File: src/rtl/upm_thermal_chain_seq.sv
// upm_thermal_chain_seq
// Staggered per-channel power-enable sequencer for a chain of thermal CBBs,
// configured and observed through a scan TDR (capture/shift/update/sel).
// Optional build macro: UPM_THERMAL_SEQ_DEBUG_CNT_EN adds a saturating 16-bit
// go-to-done cycle counter to the TDR capture path, above the errclr field.
module upm_thermal_chain_seq #(
    parameter int unsigned NUM_CBB   = 4,
    parameter int unsigned STAGGER_W = 8,
    parameter int unsigned TIMEOUT_W = 10
) (
    input  logic               tck,
    input  logic               fdfx_powergood,
    input  logic               sel,
    input  logic               capture,
    input  logic               shift,
    input  logic               update,
    input  logic               si,
    output logic               so,
    input  logic               iso_n,
    input  logic [NUM_CBB-1:0] pwr_ack,
    output logic [NUM_CBB-1:0] pwr_en,
    output logic               seq_busy,
    output logic               seq_done,
    output logic               power_enable_error_next
);

    localparam int unsigned IDX_W    = (NUM_CBB > 1) ? $clog2(NUM_CBB) : 1;
    localparam int unsigned CFG_W    = 2*NUM_CBB + STAGGER_W + 1;
    localparam int unsigned MASK_LSB = STAGGER_W + 1;
    localparam int unsigned CLR_LSB  = STAGGER_W + 1 + NUM_CBB;
`ifdef UPM_THERMAL_SEQ_DEBUG_CNT_EN
    localparam int unsigned CNT_W    = 16;
    localparam int unsigned TDR_W    = CFG_W + CNT_W;
`else
    localparam int unsigned TDR_W    = CFG_W;
`endif
    localparam logic [IDX_W-1:0] LAST_IDX = IDX_W'(NUM_CBB - 1);

    typedef enum logic [2:0] {
        S_IDLE,
        S_NEXT,
        S_WAIT_ACK,
        S_GAP,
        S_DONE
    } state_t;

    state_t               state;
    logic [TDR_W-1:0]     tdr_sr;
    logic [TDR_W-1:0]     cap_val;
    logic [NUM_CBB-1:0]   ack_meta;
    logic [NUM_CBB-1:0]   ack_sync;
    logic [NUM_CBB-1:0]   mask_q;
    logic [NUM_CBB-1:0]   err_q;
    logic [NUM_CBB-1:0]   err_clr;
    logic [STAGGER_W-1:0] stagger_q;
    logic [STAGGER_W-1:0] gap_cnt;
    logic [TIMEOUT_W-1:0] timer;
    logic [IDX_W-1:0]     idx;

    logic                 cap_fire;
    logic                 shift_fire;
    logic                 upd_fire;
    logic                 upd_go;
    logic [STAGGER_W-1:0] upd_stagger;
    logic [NUM_CBB-1:0]   upd_mask;
    logic [NUM_CBB-1:0]   upd_errclr;
    logic                 idle_like;
    logic                 seq_start;
    logic                 at_last;

`ifdef UPM_THERMAL_SEQ_DEBUG_CNT_EN
    logic [CNT_W-1:0]     dbg_cnt;
`endif

    // TDR access decode (capture > shift > update) and field extraction
    always_comb begin
        cap_fire    = sel & capture;
        shift_fire  = sel & shift & ~capture;
        upd_fire    = sel & update & ~capture & ~shift;
        upd_go      = tdr_sr[0];
        upd_stagger = tdr_sr[STAGGER_W:1];
        upd_mask    = tdr_sr[MASK_LSB +: NUM_CBB];
        upd_errclr  = tdr_sr[CLR_LSB +: NUM_CBB];
        err_clr     = upd_fire ? upd_errclr : '0;
        idle_like   = (state == S_IDLE) || (state == S_DONE);
        seq_start   = upd_fire & upd_go & iso_n & idle_like;
        at_last     = (idx == LAST_IDX);
`ifdef UPM_THERMAL_SEQ_DEBUG_CNT_EN
        cap_val     = {dbg_cnt, err_q, ack_sync, stagger_q, seq_busy};
`else
        cap_val     = {err_q, ack_sync, stagger_q, seq_busy};
`endif
    end

    assign so                      = tdr_sr[0];
    assign power_enable_error_next = |err_q;

    // Two-flop synchroniser for the asynchronous power-good acks
    always_ff @(posedge tck or negedge fdfx_powergood) begin
        if (!fdfx_powergood) begin
            ack_meta <= '0;
            ack_sync <= '0;
        end else begin
            ack_meta <= pwr_ack;
            ack_sync <= ack_meta;
        end
    end

    // TDR shift register: capture status or shift toward LSB
    always_ff @(posedge tck or negedge fdfx_powergood) begin
        if (!fdfx_powergood) begin
            tdr_sr <= '0;
        end else if (cap_fire) begin
            tdr_sr <= cap_val;
        end else if (shift_fire) begin
            tdr_sr <= {si, tdr_sr[TDR_W-1:1]};
        end
    end

    // Configuration fields latched on update
    always_ff @(posedge tck or negedge fdfx_powergood) begin
        if (!fdfx_powergood) begin
            stagger_q <= '0;
            mask_q    <= '0;
        end else if (upd_fire) begin
            stagger_q <= upd_stagger;
            mask_q    <= upd_mask;
        end
    end

    // Sequencer: staggered bring-up, ack timeout, sticky errors, isolation
    always_ff @(posedge tck or negedge fdfx_powergood) begin
        if (!fdfx_powergood) begin
            state    <= S_IDLE;
            idx      <= '0;
            timer    <= '0;
            gap_cnt  <= '0;
            pwr_en   <= '0;
            err_q    <= '0;
            seq_busy <= 1'b0;
            seq_done <= 1'b0;
        end else begin
            // errclr applies in every state; a timeout below overrides its own bit
            err_q <= err_q & ~err_clr;
            if (!iso_n) begin
                state    <= S_IDLE;
                pwr_en   <= '0;
                seq_busy <= 1'b0;
                seq_done <= 1'b0;
            end else begin
                case (state)
                    S_IDLE, S_DONE: begin
                        if (seq_start) begin
                            state    <= S_NEXT;
                            idx      <= '0;
                            seq_busy <= 1'b1;
                            seq_done <= 1'b0;
                        end else if (upd_fire && !upd_go) begin
                            pwr_en <= pwr_en & upd_mask;
                        end
                    end
                    S_NEXT: begin
                        if (mask_q[idx]) begin
                            pwr_en[idx] <= 1'b1;
                            timer       <= '0;
                            state       <= S_WAIT_ACK;
                        end else if (at_last) begin
                            state    <= S_DONE;
                            seq_busy <= 1'b0;
                            seq_done <= 1'b1;
                        end else begin
                            idx <= idx + 1'b1;
                        end
                    end
                    S_WAIT_ACK: begin
                        if (ack_sync[idx] || (timer == '1)) begin
                            if (!ack_sync[idx]) begin
                                err_q[idx]  <= 1'b1;
                                pwr_en[idx] <= 1'b0;
                            end
                            // A zero stagger bypasses GAP so the next channel follows directly
                            if (stagger_q != '0) begin
                                gap_cnt <= STAGGER_W'(1);
                                state   <= S_GAP;
                            end else if (at_last) begin
                                state    <= S_DONE;
                                seq_busy <= 1'b0;
                                seq_done <= 1'b1;
                            end else begin
                                idx   <= idx + 1'b1;
                                state <= S_NEXT;
                            end
                        end else begin
                            timer <= timer + 1'b1;
                        end
                    end
                    S_GAP: begin
                        if (gap_cnt >= stagger_q) begin
                            if (at_last) begin
                                state    <= S_DONE;
                                seq_busy <= 1'b0;
                                seq_done <= 1'b1;
                            end else begin
                                idx   <= idx + 1'b1;
                                state <= S_NEXT;
                            end
                        end else begin
                            gap_cnt <= gap_cnt + 1'b1;
                        end
                    end
                    default: state <= S_IDLE;
                endcase
            end
        end
    end

`ifdef UPM_THERMAL_SEQ_DEBUG_CNT_EN
    // Saturating go-to-done cycle counter, held until the next go
    always_ff @(posedge tck or negedge fdfx_powergood) begin
        if (!fdfx_powergood) begin
            dbg_cnt <= '0;
        end else if (seq_start) begin
            dbg_cnt <= '0;
        end else if (seq_busy && (dbg_cnt != '1)) begin
            dbg_cnt <= dbg_cnt + 1'b1;
        end
    end
`endif

endmodule

File: config.mk
export PLATFORM = asap7
export DESIGN_NAME = upm_thermal_chain_seq
export DESIGN_NICKNAME = d
export VERILOG_FILES = /design/src/rtl/upm_thermal_chain_seq.sv
export SDC_FILE = /design/constraint.sdc
export NUM_CORES = 1
export LEC_CHECK = 0
export BUFFER_PORTS_ARGS = -buffer_cell BUFx2_ASAP7_75t_R
export CORE_MARGIN = 1.5
export CORE_UTILIZATION = 62
export CORNER = BC
export CTS_CLUSTER_SIZE = 24
export DETAILED_ROUTE_END_ITERATION = 8
export GPL_TIMING_DRIVEN = 0
export PLACE_DENSITY_LB_ADDON = 0.2
export SLEW_MARGIN = 20
export SYNTH_ARGS = -nofsm -noshare
export SYNTH_HDL_FRONTEND = slang
export SYNTH_SLANG_ARGS = --single-unit
File: constraint.sdc
# times in ps, capacitances in fF
create_clock -name tck -period 290 [get_ports tck]
set_input_delay 14.5 -clock tck [delete_from_list [all_inputs] [get_ports tck]]
set_output_delay 14.5 -clock tck [all_outputs]
set_load 3 [all_outputs]
# After elaboration in Yosys (flattened, before gate mapping)
# Index checks and enable logic that the tools add are counted.
# classes
n_addsub	3
n_lt_le_gt_ge	3
n_eq_ne	27
muxes	59
bitwise	18
n_reduce_logical	19
# ops
operator	n
$mux W4	11
$mux W17	2
$ne A3 B3 Y1 const B	9
$mux W3	8
$mux W8	3
$mux W10	2
$pmux W10 S2	1
$ne A2 B2 Y1 const B	9
$mux W1	17
$pmux W8 S2	1
$and A4 B4 Y4	3
$mux W2	6
$pmux W3 S4	1
$pmux W4 S3	1
$reduce_and A6 Y1	2
$add A10 B1 Y10 const B	1
$eq A10 B10 Y1 const B	1
$and A1 B1 Y1	9
$add A8 B1 Y8 const B	1
$ge A8 B8 Y1	1
$not A4 Y4	2
$or A4 B4 Y4	2
$pmux W1 S4	2
$pmux W2 S4	1
other kinds (25)	33
# word_totals
ff_bits	70
word_cells	142

# Logic depth before layout (Yosys ltp)
# Gate-level depths: netlist (run 1).
# depth
ltp_word	11
depth_mapped	10
mapped_depth_nobuf	7

# Worst setup path before layout (run 1)
# OpenSTA, ideal clock, no wires.
# synth_timing
path_type	flip-flop to flip-flop
from	register timer[1]
to	register pwr_en[0]
setup_time_ps	5.2
arrival_ps	230.6
slack_ps	54.2
path_stages_with_launch	10
path_buffers	2
synth_period_minus_slack_ps	235.8
path_cell_list	DFFASRHQNx1 OR4x1 BUFx6f OR2x6 OR4x1 NAND3x1 OA211x2 BUFx6f NOR2x1 AO21x2
# synth_via
elab_chain_cells	4
# synth_rtl
element	line	source
from (decl)	57	logic [TIMEOUT_W-1:0] timer;
from (signal assigned)	194	timer <= timer + 1'b1;
$eq A10 B10 Y1	176	if (ack_sync[idx] || (timer == '1)) begin
$logic_or A1 B1 Y1	176	
$ne A3 B3 Y1 (no line)	--	
$reduce_and A6 Y1 (no line)	--	
to (signal assigned)	159	pwr_en <= pwr_en & upd_mask;
to (decl)	21	output logic [NUM_CBB-1:0] pwr_en,
# No other way between the ends.
# A chain may end at the register's enable or synchronous reset.

# Worst setup path in the final report (run 1)
# layout_timing
from	register timer[1]
to	register pwr_en[3]
# The elaborated chain is that of the path after synthesis.

==> reports/results.tsv, run 1 <==
stage	metric	value	unit
finish	nets@finish	550	
yosys	Avg Inst Size Synth	0.144	sq um
grt	GRT Overall Usage	0.0858	
finish	diode count	0	
placement	DP Wirelength	823	um
cts	CTS clk-pin slew, worst paths	32	ps
grt	GRT overflow	0	
floorplanning	num rows	36	
floorplanning	Die Span Y	12.9	um
setup_path	startpoint types	flop	
yosys	synth top area cells	DFFASRHQNx1 (44%), NAND2x1 (4.5%), AOI22x1 (4.3%)	
power	PD cells	18600	nW/um^2
timing	min Tclk post-route	255	ps
grt	vias in the first global route	4011	
detailed_routing	TritonRoute pass-1 iters	3	
timing	worst-margin pin slew	224	ps
detailed_routing	average wire per standard cell	1.85	um
floorplanning	die width	12.9	um
finish	FF+latch area	26.5	sq um
timing	Max Freq	3.93	GHz
setup_path	crit path kind	flop to flop	
cts	post-CTS setup buffer count	0	
yosys	share of the synthesized area in the top cell type	0.440	
cts	Clk Latency, worst-skew pair	50	ps
power	IR drop worst, VDD	5.76	mV
yosys	Yosys cell types	39	
cts	number of H-tree levels	3	
flow_run	max-cap violations	0	
detailed_routing	DRC errors left	0	
yosys	post-synth top area cell	DFFASRHQNx1	
setup_path	Critical Path RT	335	ps
grt	first-pass GRT wire length	1880	um
timing	Setup-failing EPs final	0	
yosys	Post-synth ARST share	1.00	
cts	TritonCTS Buffers	9	
timing	max-slew violation count	0	
cts	root buffer cell	BUFx2	
setup_path	critical path capture point type	flop	
detailed_routing	routed wire length	1140	um
grt	pin count of the biggest net entering global routing	71	
cts	CTS tree	built	
floorplanning	DIE AREA	165	sq um
yosys	yosys warns	1	
cts	Sink Count	70	
yosys	synthesized instance count	419	
detailed_routing	DR vias	4467	
cts	post-cts sizing count	0	
finish	FILL cells	470	
power	Lkg Pwr	34.6	nW
outcome	outcome	finished clean	
timing	setup TNS	0	ps
finish	final core occ	0.733	
placement	port bufs	18	
timing	Slew headroom	0.301	
floorplanning	io pins	20	
timing	RSZ-0062 raised after global routing	no	
hold_path	type of the worst min-delay path	input port to flop	
timing	period utilisation layout	0.878	
finish	share of post-route cells with drive strength above 1	0.313	
timing	final hold violations	0	
cts	clk buf depth	2	
yosys	Mapped Area	60.3	sq um
timing	clock skew	5.75	ps
floorplanning	initial cell density of the core	0.632	
yosys	flops & latches, synth	70	
setup_path	Critical Path Fanout Max	9	
setup_path	WP data arrival	300	ps
detailed_routing	vias per cell	7.26	
placement	routability cong.	0.569	
yosys	top_reg_cell synth	DFFASRHQNx1	
finish	Layout area overhead	16.1	%
floorplanning	CORE AREA	95.5	sq um
detailed_routing	Final ANT Viol Nets	0	
detailed_routing	initial DRC count	103	
yosys	Seq/Total Area, Yosys	0.440	
finish	Multi-input gate area	29.4	sq um
sequential cells by signal, indices dropped and copies added (netlist names), 4 cells and up:
signal and flops:
err_q 4, tdr_sr 17, gap_cnt 8, ack_sync 4, stagger_q 8, pwr_en 4
ack_meta 4, timer 10, mask_q 4
metrics by stage:
stage | power [mW] | setup slack, ps | instance area, sq um | instances | hold slack (ps)
CTS | 1.30 | 38.2 | 70.1 | 615 | 5.59
finish | 1.30 | 35.5 | 70.1 | 615 | 6.76
global route | 1.35 | 30.3 | 70.1 | 615 | 5.38
global placement | 1.07 | 46.6 | 66.8 | 578 | 15.6
floorplan | 1.00 | 54.2 | 63.4 | 488 | -2.40
detailed placement | 1.08 | 45.8 | 66.8 | 578 | 15.6
path summary, 6_finish.rpt:
| path | from | to | slack, ps | cells after the start |
|---|---|---|---|---|
| max | timer[1] | pwr_en[3] | 35 | 9 |
| min | shift | mask_q[2] | 7 | 4 |
| max reg2reg | timer[1] | pwr_en[3] | 35 | 9 |
| min reg2reg | ack_meta[0] | ack_sync[0] | 27 | 1 |
| max in group asynchronous | fdfx_powergood | gap_cnt[0] | 237 | 1 |
| min in group asynchronous | fdfx_powergood | tdr_sr[16] | 9 | 1 |
timing repair:
| action | in CTS | in global routing |
|---|---|---|
| endpoints found under the hold margin | 13 | 0 |
| setup endpoints to repair | 0 | 0 |
| hold buffers | 21 | 0 |
cells in the mapped netlist, drive strengths merged (10+ instances only):
library cell / number
AND2: 17
OAI21: 18
DFFASRHQN: 70
BUF: 27
NAND2: 31
AOI22: 18
OR2: 10
AO22: 17
AND3: 10
OA21: 24
OR3: 15
AO21: 30
INV: 48
NOR2: 10
OA211: 17
AOI21: 14
routing by layer:
layer  GRT usage  wire length [um]  vias up  share of wire
M7             0                 0        -              0
M6             0                 0        0              0
M5        0.0275                37        0          0.033
M4        0.0140               115       37           0.10
M3         0.182               603      321           0.53
M2         0.193               380     2460           0.33
M1             -                 -     1649              -
cells by family after synthesis:
| family | count (synthesis) | synth area share |
|---|---|---|
| adder cells (fa/ha/maj) | 1 | 0.00217 |
| buffers and inverters | 75 | 0.0715 |
| flip-flops | 70 | 0.440 |
| AND/OR/NAND/NOR | 113 | 0.175 |
| XOR/XNOR | 4 | 0.0106 |
| AO/OA/AOI/OAI | 155 | 0.300 |
| other | 1 | 0.000725 |
report_power, final:
part	leakage [nW]	total, mW	switching, mW	internal (mW)
clock	0.927	0.217	0.155	0.0622
combinational	25.6	0.594	0.316	0.278
sequential	7.99	0.490	0.0886	0.401
critical path: stages, from the launching register on:
cell and delay [ps]:
DFFASRHQNx1 64, OR4x1 34, BUFx6f 18, OR2x6 20
OR4x1 33, NAND3x1 16, OA211x2 23, BUFx6f 15
NOR2x1 8, AO21x2 18
cell type report:
class,instances,share of cell area
sequential,70,0.379
inverter,48,0.0302
clock inverter,7,0.0158
multi-input combinational,273,0.420
timing repair buffer,39,0.0406
buffer,27,0.0314
clock buffer,9,0.00937
tap,72,0.0300
tie,70,0.0437
cells in the final DEF, fill, tap and decap left out, types with 2 or more instances in the layout:
| cell | count |
|---|---|
| NAND3x1 | 2 |
| OR4x1 | 7 |
| OA21x2 | 24 |
| AO32x1 | 3 |
| AND4x1 | 5 |
| AND5x1 | 2 |
| OAI21x1 | 18 |
| INVx1 | 47 |
| AO21x2 | 4 |
| NOR2x1 | 10 |
| BUFx6f | 2 |
| AND2x2 | 17 |
| AOI21x1 | 14 |
| DFFASRHQNx1 | 70 |
| BUFx2 | 69 |
| AOI22x1 | 18 |
| AO22x1 | 17 |
| OA211x2 | 17 |
| XOR2x2 | 4 |
| AO21x1 | 26 |
| OAI22x1 | 6 |
| AND3x1 | 10 |
| OR2x2 | 9 |
| TIEHIx1 | 70 |
| INVx5 | 2 |
| OA22x2 | 5 |
| BUFx3 | 3 |
| NAND2x1 | 31 |
| OR3x1 | 14 |
| OR4x2 | 2 |
| INVx3 | 2 |
Note: power is estimated with default switching activity, not from simulation.
==> run 2, diff against run 1 <==
--- a/config.mk
+++ b/config.mk
@@ -7,7 +7,7 @@
 export LEC_CHECK = 0
 export BUFFER_PORTS_ARGS = -buffer_cell BUFx2_ASAP7_75t_R
 export CORE_MARGIN = 1.5
-export CORE_UTILIZATION = 62
+export CORE_UTILIZATION = 35
 export CORNER = BC
 export CTS_CLUSTER_SIZE = 24
 export DETAILED_ROUTE_END_ITERATION = 8
==> reports/results.tsv, run 2 (synthesized netlist as in run 1, its figures left out) <==
stage	metric	value	unit
cts	number of H-tree levels	3	
floorplanning	CORE AREA	169	sq um
setup_path	Critical Path RT	334	ps
floorplanning	Die Span Y	16.1	um
setup_path	CP peak stage delay	60	ps
cts	Sink Count	70	
power	clock network power share	0.202	
setup_path	startpoint types	flop	
cts	root buffer cell	BUFx4	
placement	port bufs	18	
setup_path	critical path cell sequence	OR4x1 > BUFx6f > OR2x6 > OR4x1 > NAND3x1 > OA211x2 > BUFx6f > NOR2x1 > AO21x2	
power	register share of total power	0.359	
cts	CTS clk-pin slew, worst paths	19	ps
placement	routability cong.	0.513	
floorplanning	num rows	48	
outcome	outcome	finished clean	
detailed_routing	average wire per standard cell	1.92	um
grt	pin count of the biggest net entering global routing	71	
timing	worst-margin pin slew	70.4	ps
finish	Final Instance Area	71.7	sq um
detailed_routing	vias per cell	6.83	
detailed_routing	DR vias	4384	
power	Int Pwr	0.807	mW
placement	DP Wirelength	881	um
timing	period utilisation layout	0.873	
timing	setup TNS	0	ps
hold_path	type of the worst min-delay path	input port to asynchronous set/reset pin	
timing	Setup-failing EPs final	0	
timing	Slew headroom	0.780	
setup_path	crit-path leading delay family	simple AND/OR/NAND/NOR gates	
floorplanning	DIE AREA	260	sq um
grt	vias in the first global route	4035	
power	Lkg Pwr	35.7	nW
finish	max FFs per register	17	
power	IR drop worst, VDD	4.08	mV
timing	min Tclk post-route	253	ps
detailed_routing	Final ANT Viol Nets	0	
floorplanning	die width	16.1	um
detailed_routing	DRC errors left	0	
timing	RSZ-0062 raised after global routing	no	
finish	final std cells w/o fill	642	
cts	CTS tree	built	
detailed_routing	routed wire length	1230	um
timing	max-slew violation count	0	
setup_path	Critical Path Fanout Max	9	
cts	clk buf depth	2	
timing	final hold slack	3.32	ps
placement	cell count after placement	602	
flow_run	max-cap violations	0	
timing	clock skew	3.35	ps
setup_path	WP data arrival	297	ps
finish	diode count	0	
finish	largest register by flop count	tdr_sr	
power	total power	1.36	mW
cts	TritonCTS Buffers	9	
finish	share of post-route cells with drive strength above 1	0.317	
detailed_routing	TritonRoute pass-1 iters	3	
floorplanning	io pins	20	
setup_path	crit path kind	flop to flop	
setup_path	crit path buf inv count	2	
power	Psw	0.555	mW
grt	first-pass GRT wire length	1980	um
finish	Layout area overhead	18.8	%
finish	nets@finish	553	
grt	GRT Overall Usage	0.0578	
floorplanning	initial cell density of the core	0.356	
placement	placed cell areas	67.5	sq um
power	Logic pwr share	0.438	
setup_path	Worst path slowest cell	DFFASRHQNx1	
cts	post-cts sizing count	0	
grt	GRT overflow	0	
cts	post-CTS setup buffer count	0	
power	PD cells	19000	nW/um^2
detailed_routing	initial DRC count	121	
finish	most frequent cells in the layout	DFFASRHQNx1 (70), TIEHIx1 (70), BUFx2 (61), INVx1 (47), NAND2x1 (31)	
timing	final hold violations	0	
setup_path	critical path capture point type	flop	
timing	Max Freq	3.95	GHz
cts	Clk Latency, worst-skew pair	48	ps
power	Sw Ratio	0.407	
finish	Largest regs	tdr_sr (17), timer (10)	
-- run 2: per-stage QoR --
stage / setup slack, ps / util
2_1_floorplan: 54.2 / -
3_3_place_gp: 44.2 / 0.398
3_5_place_dp: 42.1 / 0.398
4_1_cts: 38.9 / 0.418
5_1_grt: 29.8 / 0.423
6_report: 36.8 / 0.423
-- run 2: routing by layer --
layer | wire, um | track usage | vias to the layer above
M1 | - | - | 1655
M2 | 540 | 0.140 | 2525
M3 | 587 | 0.112 | 180
M4 | 71 | 0.0134 | 24
M5 | 30 | 0.0170 | 0
M6 | 0 | 0 | 0
M7 | 0 | 0 | -
-- run 2: path summary, 6_finish.rpt --
check | start | end | slack (ps) | depth (start not counted)
min in group tck | si | tdr_sr[16] | 3 | 5
worst max register to register | timer[1] | pwr_en[0] | 37 | 9
worst min register to register | ack_meta[0] | ack_sync[0] | 30 | 1
worst min-delay path | fdfx_powergood | gap_cnt[5] | 3 | 4
max in group asynchronous | fdfx_powergood | tdr_sr[6] | 251 | 4
worst max-delay path | timer[1] | pwr_en[0] | 37 | 9
-- run 2: what timing repair did --
item	4_1_cts	5_1_grt
endpoints found under the hold margin	12	19
setup endpoints to repair	0	0
hold buffers	19	3
-- run 2: power by group through the flow --
stage | sequential [mW] | combinational [mW] | clock (mW)
2_1_floorplan | 0.484 | 0.518 | 0
3_3_place_gp | 0.498 | 0.583 | 0
3_5_place_dp | 0.499 | 0.588 | 0
4_1_cts | 0.491 | 0.595 | 0.279
5_1_grt | 0.496 | 0.629 | 0.291
6_report | 0.490 | 0.597 | 0.275
-- run 2: tightest hold or removal path, delay by kind of cell --
family                 cells  cell delay [ps]
buffers and inverters      4               56
-- run 2: area by class of cell --
class / instances / area, sq um
plain buffers: 27 / 2.20
tie cells: 70 / 3.06
flip-flops and latches: 70 / 26.5
clock inverters: 5 / 0.685
multi-input cells: 273 / 29.4
repair buffers: 42 / 3.50
clock buffers: 11 / 1.33
inverters: 48 / 2.11
fillers: 859 / 97.7
well taps: 96 / 2.80
